$ cat config.mk
export PLATFORM = asap7
export DESIGN_NAME = fetch_sequencer_flat
export DESIGN_NICKNAME = d
export VERILOG_FILES = /design/src/rtl/fetch_sequencer_pkg.sv /design/src/rtl/fetch_sequencer_if.sv /design/src/rtl/fetch_sequencer_pc_counter.sv /design/src/rtl/fetch_sequencer.sv /design/src/flat_wrapper.sv
export SDC_FILE = /design/constraint.sdc
export NUM_CORES = 1
export LEC_CHECK = 0
export BUFFER_PORTS_ARGS = -buffer_cell BUFx2_ASAP7_75t_R
export CAP_MARGIN = 5
export CORE_ASPECT_RATIO = 1.25
export CORE_MARGIN = 2
export CORE_UTILIZATION = 55
export CORNER = BC
export DETAILED_ROUTE_END_ITERATION = 10
export GPL_ROUTABILITY_DRIVEN = 0
export PLACE_DENSITY = 0.87
export SLEW_MARGIN = 0
export SYNTH_ARGS = -nofsm -noshare
export SYNTH_HDL_FRONTEND = slang
export SYNTH_HIERARCHICAL = 1
export SYNTH_MINIMUM_KEEP_SIZE = 0
export SYNTH_SLANG_ARGS = --single-unit
$ cat constraint.sdc
# times in ps, capacitances in fF
create_clock -name clk -period 230 [get_ports clk]
set_input_delay 11.5 -clock clk [delete_from_list [all_inputs] [get_ports clk]]
set_output_delay 11.5 -clock clk [all_outputs]
set_load 0.5 [all_outputs]
$ cat src/rtl/fetch_sequencer_pkg.sv
// Shared widths, opcode constants and FSM state type for the instruction fetch sequencer.
package fetch_sequencer_pkg;

  localparam int PC_W     = 3;
  localparam int INSTR_W  = 12;
  localparam int OPCODE_W = 3;
  localparam int CNT_W    = 8;

  localparam logic [OPCODE_W-1:0] HALT_OP = 3'b111;

  typedef enum logic [1:0] {
    IDLE,
    FETCH,
    ISSUE,
    HALTED
  } fetch_state_t;

  function automatic logic isHaltOp(input logic [INSTR_W-1:0] instr);
    return instr[INSTR_W-1 -: OPCODE_W] == HALT_OP;
  endfunction

endpackage

$ cat src/rtl/fetch_sequencer_if.sv
// ROM address/data and datapath issue handshake bundle between the sequencer and its neighbours.
interface fetch_sequencer_if;
  import fetch_sequencer_pkg::*;

  logic [PC_W-1:0]    pc;
  logic [INSTR_W-1:0] rom_instr;
  logic [INSTR_W-1:0] instr;
  logic               instr_valid;
  logic               exec_ready;
  logic               jump_valid;
  logic [PC_W-1:0]    jump_target;

  modport master (
    output pc, instr, instr_valid,
    input  rom_instr, exec_ready, jump_valid, jump_target
  );

  modport slave (
    input  pc, instr, instr_valid,
    output rom_instr, exec_ready, jump_valid, jump_target
  );

endinterface

$ cat src/rtl/fetch_sequencer_pc_counter.sv
// Program counter: advances on each accepted instruction, loads a jump target, clears on restart.
module pc_counter
  import fetch_sequencer_pkg::*;
(
  input  logic            clk,
  input  logic            rst_n,
  input  logic            i_restart,
  input  logic            i_advance,
  input  logic            i_jump,
  input  logic [PC_W-1:0] i_target,
  output logic [PC_W-1:0] o_pc
);

  logic [PC_W-1:0] r_pc;

  // Restart outranks an accept in the same cycle; the increment wraps naturally at 2**PC_W.
  always_ff @(posedge clk or negedge rst_n) begin
    if (!rst_n) begin
      r_pc <= '0;
    end else if (i_restart) begin
      r_pc <= '0;
    end else if (i_advance) begin
      r_pc <= i_jump ? i_target : r_pc + PC_W'(1);
    end
  end

  assign o_pc = r_pc;

endmodule

$ cat src/rtl/fetch_sequencer.sv
// Fetch/issue sequencer for the 8-entry instruction ROM: run, single-step, jumps and HALT.
// Optional feature: define BREAKPOINT_EN to add a free-run address breakpoint (bp_en_i/bp_addr_i).
module fetch_sequencer
  import fetch_sequencer_pkg::*;
(
  input  logic             clk,
  input  logic             rst_n,
  input  logic             run_i,
  input  logic             step_i,
  input  logic             restart_i,
`ifdef BREAKPOINT_EN
  input  logic             bp_en_i,
  input  logic [PC_W-1:0]  bp_addr_i,
`endif
  fetch_sequencer_if.master bus,
  output logic             halted_o,
  output logic [CNT_W-1:0] retired_o
);

  fetch_state_t       r_state;
  logic [INSTR_W-1:0] r_instr;
  logic               r_valid;
  logic               r_halted;
  logic [CNT_W-1:0]   r_retired;

  logic [PC_W-1:0]    w_pc;
  logic               w_accept;
  logic               w_bpHit;

  assign w_accept = (r_state == ISSUE) && r_valid && bus.exec_ready;

  pc_counter u_pcCounter (
    .clk       (clk),
    .rst_n     (rst_n),
    .i_restart (restart_i),
    .i_advance (w_accept),
    .i_jump    (bus.jump_valid),
    .i_target  (bus.jump_target),
    .o_pc      (w_pc)
  );

`ifdef BREAKPOINT_EN
  logic r_stepEntry;

  // Remembers whether FETCH was entered by a step, so stepping can move past a breakpoint.
  always_ff @(posedge clk or negedge rst_n) begin
    if (!rst_n) begin
      r_stepEntry <= 1'b0;
    end else if (r_state == IDLE && (run_i || step_i)) begin
      r_stepEntry <= step_i;
    end else if (w_accept) begin
      r_stepEntry <= 1'b0;
    end
  end

  assign w_bpHit = run_i && !r_stepEntry && bp_en_i && (w_pc == bp_addr_i);
`else
  assign w_bpHit = 1'b0;
`endif

  always_ff @(posedge clk or negedge rst_n) begin
    if (!rst_n) begin
      r_state   <= IDLE;
      r_instr   <= '0;
      r_valid   <= 1'b0;
      r_halted  <= 1'b0;
      r_retired <= '0;
    end else if (restart_i) begin
      r_state  <= IDLE;
      r_valid  <= 1'b0;
      r_halted <= 1'b0;
    end else begin
      case (r_state)
        IDLE: begin
          if (run_i || step_i) begin
            r_state <= FETCH;
          end
        end
        FETCH: begin
          if (w_bpHit) begin
            r_state <= IDLE;
          end else begin
            r_instr <= bus.rom_instr;
            if (isHaltOp(bus.rom_instr)) begin
              r_state  <= HALTED;
              r_halted <= 1'b1;
            end else begin
              r_state <= ISSUE;
              r_valid <= 1'b1;
            end
          end
        end
        // Dropping run mid-instruction still lets the pending word retire before idling.
        ISSUE: begin
          if (w_accept) begin
            r_retired <= r_retired + CNT_W'(1);
            r_valid   <= 1'b0;
            r_state   <= run_i ? FETCH : IDLE;
          end
        end
        HALTED: begin
          r_state <= HALTED;
        end
        default: begin
          r_state <= IDLE;
        end
      endcase
    end
  end

  assign bus.pc          = w_pc;
  assign bus.instr       = r_instr;
  assign bus.instr_valid = r_valid;
  assign halted_o        = r_halted;
  assign retired_o       = r_retired;

endmodule
$ cat src/flat_wrapper.sv
// flat-port wrapper written by rule: the top's interface ports become plain ports
module fetch_sequencer_flat import fetch_sequencer_pkg::*;
  (clk, rst_n, run_i, step_i, restart_i, halted_o, retired_o, bus_pc, bus_instr, bus_instr_valid, bus_rom_instr, bus_exec_ready, bus_jump_valid, bus_jump_target);
  fetch_sequencer_if bus_i ();
  input  logic clk;
  input  logic rst_n;
  input  logic run_i;
  input  logic step_i;
  input  logic restart_i;
  output logic halted_o;
  output logic [CNT_W-1:0] retired_o;
  output wire logic [$bits(bus_i.pc)-1:0] bus_pc;
  output wire logic [$bits(bus_i.instr)-1:0] bus_instr;
  output wire logic [$bits(bus_i.instr_valid)-1:0] bus_instr_valid;
  input wire logic [$bits(bus_i.rom_instr)-1:0] bus_rom_instr;
  input wire logic [$bits(bus_i.exec_ready)-1:0] bus_exec_ready;
  input wire logic [$bits(bus_i.jump_valid)-1:0] bus_jump_valid;
  input wire logic [$bits(bus_i.jump_target)-1:0] bus_jump_target;
  assign bus_pc = bus_i.pc;
  assign bus_instr = bus_i.instr;
  assign bus_instr_valid = bus_i.instr_valid;
  assign bus_i.rom_instr = bus_rom_instr;
  assign bus_i.exec_ready = bus_exec_ready;
  assign bus_i.jump_valid = bus_jump_valid;
  assign bus_i.jump_target = bus_jump_target;
  fetch_sequencer u_core (.clk(clk), .rst_n(rst_n), .run_i(run_i), .step_i(step_i), .restart_i(restart_i), .bus(bus_i), .halted_o(halted_o), .retired_o(retired_o));
endmodule
$ cat asap7_excerpts/config.mk
# Some lines of asap7/config.mk
# A value set with ?= is a default, which the design's own settings replace.
export DONT_USE_CELLS          = *x1p*_ASAP7* *xp*_ASAP7*
export DONT_USE_CELLS          += SDF* ICG*
export IO_PLACER_H             ?= M4
export IO_PLACER_V             ?= M5
export MIN_ROUTING_LAYER       ?= M2
export MIN_CLK_ROUTING_LAYER   ?= M4
export MAX_ROUTING_LAYER       ?= M7
$ cat asap7_excerpts/tech.lef
# Some lines of asap7/lef/asap7_tech_1x_201209.lef
LAYER M1
  TYPE ROUTING ;
  DIRECTION VERTICAL ;
  PITCH 0.036 ;
  WIDTH 0.018 ;
END M1
LAYER M2
  TYPE ROUTING ;
  DIRECTION HORIZONTAL ;
  WIDTH 0.018 ;
  PITCH 0.045 0.036 ;
END M2
LAYER M3
  TYPE ROUTING ;
  DIRECTION VERTICAL ;
  PITCH 0.036 ;
  WIDTH 0.018 ;
END M3
LAYER M4
  TYPE ROUTING ;
  DIRECTION HORIZONTAL ;
  PITCH 0.048 ;
  WIDTH 0.024 ;
END M4
LAYER M5
  TYPE ROUTING ;
  DIRECTION VERTICAL ;
  PITCH 0.048 ;
  WIDTH 0.024 ;
END M5
LAYER M6
  TYPE ROUTING ;
  DIRECTION HORIZONTAL ;
  PITCH 0.064 ;
  WIDTH 0.032 ;
END M6
LAYER M7
  TYPE ROUTING ;
  DIRECTION VERTICAL ;
  PITCH 0.064 ;
  WIDTH 0.032 ;
  TYPE ROUTING ;
  DIRECTION VERTICAL ;
END M7
# Some lines of asap7/lef/asap7sc7p5t_28_R_1x_220121a.lef
SITE asap7sc7p5t
  CLASS CORE ;
  SIZE 0.054 BY 0.270 ;
END asap7sc7p5t
$ cat asap7_excerpts/setRC.tcl
# Some lines of asap7/setRC.tcl
# Resistance in kohm and capacitance in fF, per um of wire. Final timing uses extracted values instead.
set_layer_rc -layer M2 -resistance 4.62311E-02 -capacitance 1.84542E-01
set_layer_rc -layer M3 -resistance 3.63251E-02 -capacitance 1.53955E-01
set_layer_rc -layer M4 -resistance 2.03083E-02 -capacitance 1.89434E-01
set_layer_rc -layer M5 -resistance 1.93005E-02 -capacitance 1.71593E-01
set_layer_rc -layer M6 -resistance 1.18619E-02 -capacitance 1.76146E-01
set_layer_rc -layer M7 -resistance 1.25311E-02 -capacitance 1.47030E-01
set_wire_rc -signal -resistance 3.23151E-02 -capacitance 1.73323E-01
set_wire_rc -clock -resistance 5.13971E-02 -capacitance 1.44549E-01
$ cat asap7_excerpts/cells.lib
/* Parts of the Liberty data used for synthesis and timing (excerpt, values as in the source).
   Cells: for some kinds of gate, the type with the most instances after synthesis of the first run.
   It also covers part of the worst setup path after layout of the first run. Delay tables are given
   for some arcs of that path, cut to the rows and columns near its slews and loads. Further tables
   are examples, with their first few index points only. All files have the units and conditions of
   the first. Everything else is left out. */
/* asap7/lib/NLDM/asap7sc7p5t_AO_RVT_FF_nldm_211120.lib.gz */
library (asap7sc7p5t_AO_RVT_FF_nldm_211120) {
  delay_model : table_lookup;
  capacitive_load_unit (1,ff);
  leakage_power_unit : "1pW";
  time_unit : "1ps";
  voltage_unit : "1V";
  input_threshold_pct_fall : 50;
  input_threshold_pct_rise : 50;
  nom_temperature : 0;
  nom_voltage : 0.77;
  output_threshold_pct_fall : 50;
  output_threshold_pct_rise : 50;
  slew_lower_threshold_pct_fall : 10;
  slew_lower_threshold_pct_rise : 10;
  slew_upper_threshold_pct_fall : 90;
  slew_upper_threshold_pct_rise : 90;
  operating_conditions (PVT_0P77V_0C) {
    process : 1;
    temperature : 0;
    voltage : 0.77;
  }
  cell (AO21x1_ASAP7_75t_R) {
    area : 0.08748;
    leakage_power () {
      value : 82.0151;
    }
    pin (Y) {
      direction : output;
      function : "(A1 * A2) + (B)";
    }
    pin (A1) {
      direction : input;
      capacitance : 0.620008;
      rise_capacitance : 0.620008;
      fall_capacitance : 0.611597;
    }
    pin (A2) {
      direction : input;
      capacitance : 0.634173;
      rise_capacitance : 0.634173;
      fall_capacitance : 0.634001;
    }
    pin (B) {
      direction : input;
      capacitance : 0.634463;
      rise_capacitance : 0.626818;
      fall_capacitance : 0.634463;
    }
  }
}
/* asap7/lib/NLDM/asap7sc7p5t_INVBUF_RVT_FF_nldm_220122.lib.gz */
library (asap7sc7p5t_INVBUF_RVT_FF_nldm_211120) {
  lu_table_template (delay_template_7x7_x1) {
    variable_1 : input_net_transition;
    variable_2 : total_output_net_capacitance;
  }
  cell (INVx1_ASAP7_75t_R) {
    area : 0.04374;
    leakage_power () {
      value : 32.6162;
    }
    pin (Y) {
      direction : output;
      function : "!A";
    }
    pin (A) {
      direction : input;
      capacitance : 0.683716;
      rise_capacitance : 0.683678;
      fall_capacitance : 0.683716;
    }
  }
  cell (INVx2_ASAP7_75t_R) {
    area : 0.05832;
    pin (Y) {
      direction : output;
      function : "!A";
      timing () {
        related_pin : "A";
        timing_sense : negative_unate;
        timing_type : combinational;
        cell_fall (delay_template_7x7_x1) {
          index_1 ("20, 40, 80");
          index_2 ("1.44, 2.88, 5.76");
          values ( \
            "7.02784, 9.84565, 14.151", \
            "8.81972, 12.6278, 18.3764", \
            "10.8972, 15.9492, 23.5895" \
          );
        }
      }
    }
    pin (A) {
      direction : input;
      capacitance : 1.32045;
      rise_capacitance : 1.31949;
      fall_capacitance : 1.32045;
    }
  }
}
/* asap7/lib/NLDM/asap7sc7p5t_SIMPLE_RVT_FF_nldm_211120.lib.gz */
library (asap7sc7p5t_SIMPLE_RVT_FF_nldm_250407) {
  lu_table_template (delay_template_7x7) {
    variable_1 : input_net_transition;
    variable_2 : total_output_net_capacitance;
  }
  cell (NOR2x1_ASAP7_75t_R) {
    area : 0.08748;
    cell_leakage_power : 45.8729;
    leakage_power () {
      value : 45.8729;
    }
    pin (Y) {
      direction : output;
      function : "(!A * !B)";
    }
    pin (A) {
      direction : input;
      capacitance : 1.08944;
      rise_capacitance : 1.05275;
      fall_capacitance : 1.08944;
    }
    pin (B) {
      direction : input;
      capacitance : 1.10419;
      rise_capacitance : 1.10419;
      fall_capacitance : 1.10223;
    }
  }
  cell (OR3x1_ASAP7_75t_R) {
    area : 0.08748;
    cell_leakage_power : 72.8067;
    leakage_power () {
      value : 72.8067;
    }
    pin (Y) {
      direction : output;
      function : "(A) + (B) + (C)";
    }
    pin (A) {
      direction : input;
      capacitance : 0.653695;
      rise_capacitance : 0.653695;
      fall_capacitance : 0.652467;
    }
    pin (B) {
      direction : input;
      capacitance : 0.613187;
      rise_capacitance : 0.60146;
      fall_capacitance : 0.613187;
    }
    pin (C) {
      direction : input;
      capacitance : 0.646268;
      rise_capacitance : 0.633163;
      fall_capacitance : 0.646268;
    }
  }
  cell (OR5x1_ASAP7_75t_R) {
    area : 0.11664;
    pin (Y) {
      direction : output;
      function : "(A) + (B) + (C) + (D) + (E)";
      timing () {
        related_pin : "B";
        timing_sense : positive_unate;
        timing_type : combinational;
        cell_fall (delay_template_7x7) {
          index_1 ("10, 20, 40");
          index_2 ("5.76, 11.52, 23.04");
          values ( \
            "45.3924, 60.125, 87.4072", \
            "47.469, 62.2066, 89.4968", \
            "51.6327, 66.4131, 93.7311" \
          );
        }
      }
      timing () {
        related_pin : "D";
        timing_sense : positive_unate;
        timing_type : combinational;
        cell_fall (delay_template_7x7) {
          index_1 ("20, 40, 80");
          index_2 ("1.44, 2.88");
          values ( \
            "36.7786, 41.9195", \
            "39.5975, 44.7668", \
            "43.5131, 48.8743" \
          );
        }
      }
    }
    pin (A) {
      direction : input;
      capacitance : 0.56734;
      rise_capacitance : 0.56734;
      fall_capacitance : 0.565436;
    }
    pin (B) {
      direction : input;
      capacitance : 0.522478;
      rise_capacitance : 0.511084;
      fall_capacitance : 0.522478;
    }
    pin (C) {
      direction : input;
      capacitance : 0.520474;
      rise_capacitance : 0.508527;
      fall_capacitance : 0.520474;
    }
    pin (D) {
      direction : input;
      capacitance : 0.52088;
      rise_capacitance : 0.508005;
      fall_capacitance : 0.52088;
    }
    pin (E) {
      direction : input;
      capacitance : 0.561649;
      rise_capacitance : 0.547954;
      fall_capacitance : 0.561649;
    }
  }
  cell (XNOR2x1_ASAP7_75t_R) {
    area : 0.17496;
    pin (Y) {
      direction : output;
      function : "(A * B) + (!A * !B)";
      timing () {
        related_pin : "B";
        timing_sense : non_unate;
        timing_type : combinational;
        cell_rise (delay_template_7x7) {
          index_1 ("10, 20");
          index_2 ("0.72, 1.44, 2.88");
          values ( \
            "8.69749, 10.626, 14.3929", \
            "10.4827, 12.7339, 16.782" \
          );
        }
      }
    }
    pin (A) {
      direction : input;
      capacitance : 1.68122;
      rise_capacitance : 1.63658;
      fall_capacitance : 1.68122;
    }
    pin (B) {
      direction : input;
      capacitance : 1.69924;
      rise_capacitance : 1.68495;
      fall_capacitance : 1.69924;
    }
  }
}
/* asap7/lib/NLDM/asap7sc7p5t_SEQ_RVT_FF_nldm_220123.lib */
library (asap7sc7p5t_SEQ_RVT_FF_nldm_220123) {
  lu_table_template (delay_template_7x7) {
    variable_1 : input_net_transition;
    variable_2 : total_output_net_capacitance;
  }
  power_lut_template (passive_power_template_7x1) {
    variable_1 : input_transition_time;
  }
  cell (DFFASRHQNx1_ASAP7_75t_R) {
    area : 0.37908;
    leakage_power () {
      value : 190.671;
    }
    pin (QN) {
      direction : output;
      function : "IQN";
      timing () {
        related_pin : "CLK";
        timing_sense : non_unate;
        timing_type : rising_edge;
        cell_rise (delay_template_7x7) {
          index_1 ("10, 20, 40");
          index_2 ("1.44, 2.88, 5.76");
          values ( \
            "42.001, 47.8334, 57.5094", \
            "44.7092, 50.5411, 60.2201", \
            "48.6359, 54.4694, 64.1477" \
          );
        }
      }
    }
    pin (CLK) {
      direction : input;
      capacitance : 0.503152;
      rise_capacitance : 0.503152;
      fall_capacitance : 0.502958;
      internal_power () {
        when : "(!D * !RESETN * !SETN * !QN)";
        rise_power (passive_power_template_7x1) {
          index_1 ("5, 10, 20");
          values ( \
            "0.3345, 0.32966, 0.324972" \
          );
        }
      }
    }
    pin (D) {
      direction : input;
      capacitance : 0.623429;
      rise_capacitance : 0.623429;
      fall_capacitance : 0.620511;
    }
    pin (RESETN) {
      direction : input;
      capacitance : 0.802909;
      rise_capacitance : 0.802909;
      fall_capacitance : 0.800303;
    }
    pin (SETN) {
      direction : input;
      capacitance : 1.16446;
      rise_capacitance : 1.16211;
      fall_capacitance : 1.16446;
    }
    ff (IQN,IQNN) {
      clear : "!SETN";
      clocked_on : "CLK";
      next_state : "!D";
      preset : "!RESETN";
    }
  }
}
* Use of the excerpt's cells after synthesis of the first run
** Instances and area
- INVx1 :: count 29, area of all instances 1.268 µm²
- DFFASRHQNx1 :: count 27, area of all instances 10.235 µm²
- AO21x1 :: count 17, area of all instances 1.487 µm²
- NOR2x1 :: count 15, area of all instances 1.312 µm²
- OR3x1 :: count 5, area of all instances 0.437 µm²
- XNOR2x1 :: count 2, area of all instances 0.350 µm²
- OR5x1 :: count 2, area of all instances 0.233 µm²
- INVx2 :: count 2, area of all instances 0.117 µm²
- types not in the excerpt (19) :: count 33, area of all instances 3.587 µm²
- total :: count 132, area of all instances 19.027 µm²

* Slew, load and delay along the final worst setup path of the first run
With extracted wires. A load is pins plus wire; the timer also models wire resistance, so a delay can differ from the table's value at that load.
** Launch
- Kind :: register to register
- Launch clock arrival :: 36.6 ps
** Arc by arc
- DFFASRHQNx1 :: arc CLK->QN, edge in and out rise->rise, wire delay to the input 0.0 ps, input transition 31.5 ps, fanout 4, load capacitance 4.26 fF, cell delay 57.3 ps
- INVx2 :: arc A->Y, edge in and out rise->fall, wire delay to the input 0.3 ps, input transition 36.6 ps, fanout 3, load capacitance 2.10 fF, cell delay 10.1 ps
- OR5x1 :: arc B->Y, edge in and out fall->fall, wire delay to the input 0.1 ps, input transition 13.1 ps, fanout 8, load capacitance 7.41 fF, cell delay 49.5 ps
- OR5x1 :: arc D->Y, edge in and out fall->fall, wire delay to the input 1.5 ps, input transition 47.3 ps, fanout 1, load capacitance 1.71 fF, cell delay 41.3 ps
- XNOR2x1 :: arc B->Y, edge in and out fall->rise, wire delay to the input 0.1 ps, input transition 17.3 ps, fanout 1, load capacitance 0.74 fF, cell delay 10.1 ps
** End of the path
- Data arrival time :: 206.9 ps
- Required time :: 254.5 ps
- Slack :: 47.6 ps

==> results of run 1 <==
==> cell families after synthesis <==
logic type | share of synthesized area (%)
other | 0.460
buffers and inverters | 9.27
DFF | 53.8
xor gates and xnor gates | 5.21
and+or+nand+nor | 16.2
AOI/OAI and AO/OA | 15.1
==> layout by cell type (no fill, tap or decap) <==
| cell | count |
|---|---|
| OR3x1 | 5 |
| AO22x1 | 2 |
| AND2x2 | 2 |
| OR5x1 | 2 |
| AND3x1 | 3 |
| AOI21x1 | 2 |
| DFFASRHQNx1 | 27 |
| AO32x1 | 1 |
| BUFx2 | 83 |
| BUFx6f | 1 |
| OA21x2 | 1 |
| AND4x1 | 1 |
| XNOR2x1 | 2 |
| NAND2x1 | 3 |
| OR2x2 | 1 |
| INVx2 | 2 |
| AOI211x1 | 1 |
| AOI22x1 | 1 |
| NOR2x1 | 15 |
| XNOR2x2 | 4 |
| OA211x2 | 1 |
| TIEHIx1 | 27 |
| OR4x1 | 2 |
| OAI21x1 | 2 |
| AO21x1 | 17 |
| INVx1 | 29 |
==> area by class of cell <==
cell class,count,area [sq um]
clock buffer,4,0.292
tap,46,1.34
inverter,31,1.39
multi-input combinational,68,6.94
tie,27,1.18
sequential,27,10.2
fill,148,4.91
timing repair buffer,80,5.90
==> power breakdown <==
group / leakage [nW] / internal, W / switching (W)
Sequential: 3.02 / 0.000204 / 0.0000383
Clock: 0.174 / 0.0000235 / 0.0000521
Combinational: 8.90 / 0.000109 / 0.0000780
Total: 12.1 / 0.000337 / 0.000168
==> repair_timing <==
item,in CTS,in global routing
hold endpoints to repair,45,1
setup buffers,0,0
setup endpoints to repair,0,0
hold buffers,32,1
==> metal layers <==
| metal | up-vias | wire, um |
|---|---|---|
| M5 | 0 | 31 |
| M3 | 115 | 233 |
| M7 | - | 0 |
| M6 | 0 | 0 |
| M1 | 593 | - |
| M4 | 27 | 51 |
| M2 | 816 | 143 |
==> state kept, by name, summed over array words and instances, names as in the netlist <==
register                 flops
u_core/bus.instr            12
u_core/retired_o             8
u_core/u_pcCounter/o_pc      3
u_core/bus.instr_valid       1
u_core/halted_o              1
u_core/r_state               2
==> worst max path at each step <==
stage                                       start  slack (ps)                              end  depth (start not counted)
detailed placement  u_core/r_state[0]$_DFFE_PN0P_          53  u_core/retired_o[6]$_DFFE_PN0P_                          4
floorplan           u_core/r_state[0]$_DFFE_PN0P_          64  u_core/retired_o[6]$_DFFE_PN0P_                          5
finish              u_core/r_state[0]$_DFFE_PN0P_          48  u_core/retired_o[6]$_DFFE_PN0P_                          4
global placement    u_core/r_state[0]$_DFFE_PN0P_          57  u_core/retired_o[6]$_DFFE_PN0P_                          4
CTS                 u_core/r_state[0]$_DFFE_PN0P_          49  u_core/retired_o[6]$_DFFE_PN0P_                          4
global route        u_core/r_state[0]$_DFFE_PN0P_          45  u_core/retired_o[6]$_DFFE_PN0P_                          4
==> worst max-delay path, cell delays in order (launching register included) <==
cell	delay (ps)
DFFASRHQNx1	57
INVx2	10
OR5x1	50
OR5x1	41
XNOR2x1	10
==> metrics by stage <==
stage               worst slack (ps)  instance area, sq um  hold slack [ps]  cells  power (W)
floorplan                       64.1                  20.1            -5.40    157   0.000348
global placement                56.7                  24.6             26.4    246   0.000417
detailed placement              53.4                  24.6             26.8    246   0.000422
CTS                             48.9                  27.2            0.365    282   0.000505
global route                    44.6                  27.3             2.79    283   0.000525
finish                          47.6                  27.3             2.95    283   0.000506
==> results.rst, run 1 <==
.. list-table::
   :header-rows: 1

   * - Metric
     - Value
   * - Run status
     - completed
   * - Worst-case headroom to the max-slew limit
     - 72.6%
   * - Reg-to-reg startpoint
     - u_core/r_state[0]$_DFFE_PN0P_
   * - Period utilisation layout
     - 79.3%
   * - Via/cell ratio
     - 5.48
   * - Critical Path Fanout Max
     - 8
   * - Setup slack, reg-to-reg
     - 48 ps
   * - Number of H-tree levels
     - 1
   * - Share of flip-flops with an asynchronous set or reset
     - 100%
   * - CTS root buf
     - BUFx2
   * - Antenna Cells
     - 0
   * - Global-route congestion overflow total
     - 0
   * - Total standard cell area after synthesis
     - 19.0 sq um
   * - Initial DRC Count
     - 36
   * - Vias in the first global route
     - 1,478
   * - Count of input and output buffers
     - 46
   * - Synth area leader
     - DFFASRHQNx1
   * - Kind of start point of the critical path
     - flop
   * - Number of primary I/O pins
     - 47
   * - Critical register-to-register path endpoint
     - u_core/retired_o[6]$_DFFE_PN0P_
   * - Warnings, synthesis
     - 34
   * - Post-synthesis register bit count
     - 27
   * - Final-report max-slew violation count
     - 0
   * - Die footprint
     - 97.9 sq um
   * - Number of distinct library cell variants in the gate-level netlist after synthesis
     - 27
   * - Required time at the worst-slack endpoint
     - 255 ps
   * - Pin count of the biggest net entering global routing
     - 28
   * - First-pass GRT wire length
     - 723 um
   * - Number of max-cap violations
     - 0
   * - Capture endpoint of the worst hold path
     - u_core/r_state[0]$_DFFE_PN0P_
   * - DRC errors left
     - 0
   * - Area of the core
     - 32.2 sq um
   * - DIE HEIGHT
     - 10.6 um
   * - Path depth of the worst reg2reg path
     - 4
   * - Total Neg Setup Slack
     - 0 ps
   * - Share of post-route cells with drive strength above 1
     - 40.1%
   * - Type of the worst setup path
     - reg -> reg
   * - RSZ-0062 raised after global routing
     - no
   * - Wire length per cell after detailed routing
     - 1.63 um
   * - HPWL after DPL
     - 335 um
   * - Capturing element type of the critical path
     - flop
   * - Launch point of the worst hold path
     - restart_i
   * - Reg clk slew, reported paths
     - 32 ps
   * - Top post-synthesis cells by area
     - DFFASRHQNx1, AO21x1, NOR2x1
   * - Max Clk Rate
     - 5.48 GHz
   * - Clock tree sinks
     - 27
   * - Number of CTS-inserted buffers
     - 3
   * - Static power due to leakage
     - 12.1 nW
   * - Horizontal die dimension
     - 9.26 um
   * - Vias post-DR
     - 1,551
   * - Critical path arrival
     - 207 ps
   * - Number of nets in the layout
     - 260
   * - Path type of the worst min-delay path
     - in -> reg
   * - Power per standard cell area
     - 18,500 mW/mm^2
   * - Number of detailed-route iterations in the first pass
     - 4
   * - Average size of a mapped cell
     - 0.144 sq um
   * - Setup violators final
     - 0
   * - Post-cts resize count
     - 0
   * - CTS max path bufs
     - 2
   * - Relative area change from synthesis to final layout
     - 43.4%
   * - Transition at the pin with the smallest max-transition slack
     - 87.6 ps
   * - M2 usage
     - 10.2%
   * - List of most frequent post-synthesis cells
     - INVx1, DFFASRHQNx1, AO21x1
   * - Total global-route track usage
     - 5.59%
   * - M4 track demand over resource
     - 2.74%
   * - Number of hold-slack violations in the final timing report
     - 0
   * - Initial cell density of the core
     - 59.1%
   * - WL final
     - 461 um
   * - End-of-flow core utilization
     - 84.7%
   * - Antenna Nets Post-Route
     - 0
   * - Sequential element share of the synthesized area
     - 53.8%
   * - Clock tree from TritonCTS
     - built
   * - Cell Rows
     - 23
   * - Fin crit period
     - 182 ps
   * - Synth Flop Type
     - DFFASRHQNx1
   * - Global route hottest layer
     - M3
   * - Global-route track usage on M3
     - 12.0%
   * - Clock latency on the worst-skew pair
     - 37 ps
   * - Maximum clock skew at final layout
     - 3.49 ps
   * - Number of instances in the synthesized netlist
     - 132
   * - Proportion of netlist area held by the largest area contributor
     - 53.8%
   * - IR Drop Worst-Case VDD
     - 11.7 mV
   * - Most frequent cell after synthesis
     - INVx1
   * - Instance count along the most critical hold path
     - 4
Note: power is estimated with default switching activity, not from simulation.
==> run 2: changes to the inputs <==
--- a/config.mk
+++ b/config.mk
@@ -9,11 +9,11 @@
 export CAP_MARGIN = 5
 export CORE_ASPECT_RATIO = 1.25
 export CORE_MARGIN = 2
-export CORE_UTILIZATION = 55
+export CORE_UTILIZATION = 51
 export CORNER = BC
 export DETAILED_ROUTE_END_ITERATION = 10
 export GPL_ROUTABILITY_DRIVEN = 0
-export PLACE_DENSITY = 0.87
+export PLACE_DENSITY = 0.82
 export SLEW_MARGIN = 0
 export SYNTH_ARGS = -nofsm -noshare
 export SYNTH_HDL_FRONTEND = slang
==> constraint.sdc (replaced) <==
# times in ps, capacitances in fF
create_clock -name clk -period 178 [get_ports clk]
set_input_delay 8.9 -clock clk [delete_from_list [all_inputs] [get_ports clk]]
set_output_delay 8.9 -clock clk [all_outputs]
set_load 0.5 [all_outputs]
==> run 2 against run 1 <==
Net effect:
- critical path depth is 1 lower
- die area is 4.6% higher
- non-clock buffer count is 2 higher
- worst hold slack worse by 1.8 ps
- fmax is 4.5% higher
- cell count is 1.4% higher
- combinational power is 32% higher
- global-route usage is 0.10 points higher
- clock-buffer cell count stayed put
- largest power group unchanged
==> results.rst, run 2 (synthesis gave the netlist of run 1 again) <==
.. list-table::
   :header-rows: 1

   * - Metric
     - Value
   * - Number of max-cap violations
     - 0
   * - Cell Rows
     - 24
   * - Number of setup buffers added after CTS
     - 0
   * - Number of hold-slack violations in the final timing report
     - 0
   * - Total global-route track usage
     - 5.69%
   * - Worst setup path startpoint
     - u_core/r_state[1]$_DFFE_PN0P_
   * - HPWL after DPL
     - 348 um
   * - Clock tree sinks
     - 27
   * - Pin count of the biggest net entering global routing
     - 28
   * - Via/cell ratio
     - 5.45
   * - Antenna Nets Post-Route
     - 0
   * - Number of detailed-route iterations in the first pass
     - 3
   * - WL M2
     - 149 um
   * - Wire length per cell after detailed routing
     - 1.62 um
   * - Critical register-to-register path endpoint
     - u_core/retired_o[6]$_DFFE_PN0P_
   * - Number of nets in the layout
     - 262
   * - Die footprint
     - 102 sq um
   * - Setup slack, reg-to-reg
     - 4 ps
   * - Initial DRC Count
     - 13
   * - Period utilisation layout
     - 98.0%
   * - Critical Path Fanout Max
     - 8
   * - DIE HEIGHT
     - 10.8 um
   * - Maximum clock skew at final layout
     - 3.55 ps
   * - IR Drop Worst-Case VDD
     - 11.9 mV
   * - Leading cell type in the layout, fill and taps excluded
     - BUFx2
   * - Run status
     - completed
   * - First-pass GRT wire length
     - 747 um
   * - Type of the worst setup path
     - reg -> reg
   * - Clock latency on the worst-skew pair
     - 38 ps
   * - Reg clk slew, reported paths
     - 33 ps
   * - Vias in the first global route
     - 1,594
   * - Flip-flop count of the largest register after layout
     - 12
   * - Path depth of the worst reg2reg path
     - 3
   * - Commonest non-fill, non-tap cells in the layout
     - BUFx2, INVx1, DFFASRHQNx1, TIEHIx1, AO21x1
   * - Setup slack at placement
     - 7.10 ps
   * - Worst-case headroom to the max-slew limit
     - 72.5%
   * - Power per standard cell area
     - 24,900 mW/mm^2
   * - Setup slack after layout
     - 3.54 ps
   * - Global-route congestion overflow total
     - 0
   * - Count of input and output buffers
     - 46
   * - Path type of the worst min-delay path
     - in -> async
   * - Number of H-tree levels
     - 1
   * - Capture point of the critical path
     - u_core/retired_o[6]$_DFFE_PN0P_
   * - Capturing element type of the critical path
     - flop
   * - Relative area change from synthesis to final layout
     - 45.1%
   * - Area of the core
     - 35.0 sq um
   * - Horizontal die dimension
     - 9.46 um
   * - RSZ-0062 raised after global routing
     - no
   * - Total design power
     - 0.000688 W
   * - Max Clk Rate
     - 5.73 GHz
   * - Kind of start point of the critical path
     - flop
   * - DR WL M3
     - 247 um
   * - Antenna Cells
     - 0
   * - Share of post-route cells with drive strength above 1
     - 41.0%
   * - CTS max path bufs
     - 2
   * - Transition at the pin with the smallest max-transition slack
     - 88.0 ps
   * - Number of primary I/O pins
     - 47
   * - DRC errors left
     - 0
   * - Fin crit period
     - 174 ps
   * - Critical path arrival
     - 199 ps
   * - Initial cell density of the core
     - 54.4%
   * - Required time at the worst-slack endpoint
     - 203 ps
   * - Clock tree from TritonCTS
     - built
   * - Vias post-DR
     - 1,564
   * - CTS root buf
     - BUFx2
   * - M4 wire len
     - 41 um
   * - Reg-to-reg startpoint
     - u_core/r_state[1]$_DFFE_PN0P_
   * - Setup violators final
     - 0
   * - Total Neg Setup Slack
     - 0 ps
   * - Number of CTS-inserted buffers
     - 3
   * - Final-report max-slew violation count
     - 0
   * - WL final
     - 464 um
   * - Static power due to leakage
     - 12.4 nW
[run 2: cell types whose count changed in the layout (fill, tap and decap cells not counted), sizes merged]
| cell | delta |
|---|---|
| BUF | +2 |
[run 2: how the worst min path moves through the flow]
stage / from / to / cells past startpoint / slack [ps]
2_1_floorplan: rst_n / u_core/bus.instr[0]$_DFFE_PN0P_ / 0 / -8
3_3_place_gp: bus_rom_instr[1] / u_core/bus.instr[1]$_DFFE_PN0P_ / 2 / 24
3_5_place_dp: bus_rom_instr[8] / u_core/bus.instr[8]$_DFFE_PN0P_ / 2 / 24
4_1_cts: run_i / u_core/r_state[0]$_DFFE_PN0P_ / 4 / 3
5_1_grt: run_i / u_core/r_state[0]$_DFFE_PN0P_ / 4 / 2
6_report: rst_n / u_core/retired_o[7]$_DFFE_PN0P_ / 3 / 1
[run 2: through the flow]
stage / hold slack, ps / instances / cell area, sq um / util (%)
after floorplan: -8.00 / 157 / 20.1 / -
after global placement: 23.8 / 249 / 24.7 / 70.5
after detailed placement: 24.2 / 249 / 24.7 / 70.5
after CTS: 2.66 / 287 / 27.6 / 78.9
after global routing: 2.02 / 287 / 27.6 / 78.9
final: 1.16 / 287 / 27.6 / 78.9
[run 2: critical path, cell delays in order, from the launching register on]
cell and delay, ps:
DFFASRHQNx1 56, OR5x2 53, OR5x1 40, XNOR2x1 10
[run 2: final cells by class]
type                       count  area, sq um
multi-input combinational     68         6.95
clock buffer                   4        0.452
inverter                      31         1.39
tap                           48         1.40
sequential                    27         10.2
timing repair buffer          82         6.01
tie                           27         1.18
fill                         178         7.38
[run 2: repair_timing]
| action | CTS | global route |
|---|---|---|
| endpoints found under the setup margin | 1 | 0 |
| hold buffers | 34 | 0 |
| resized for setup | 1 | 0 |
| hold endpoints to repair | 46 | 0 |
[run 2: report_power, final]
group / switching [W] / internal (W)
logic: 0.000103 / 0.000143
registers: 0.0000478 / 0.000264
clock network: 0.0000683 / 0.0000615
total: 0.000219 / 0.000469
[run 2: metal layers]
| metal | track usage (%) | share of wire [%] | vias to the layer above |
|---|---|---|---|
| M7 | 0 | 0 | - |
| M6 | 0 | 0 | 0 |
| M5 | 2.08 | 5.4 | 0 |
| M4 | 2.18 | 8.8 | 25 |
| M3 | 13.2 | 53 | 105 |
| M2 | 9.91 | 32 | 836 |
| M1 | - | - | 598 |
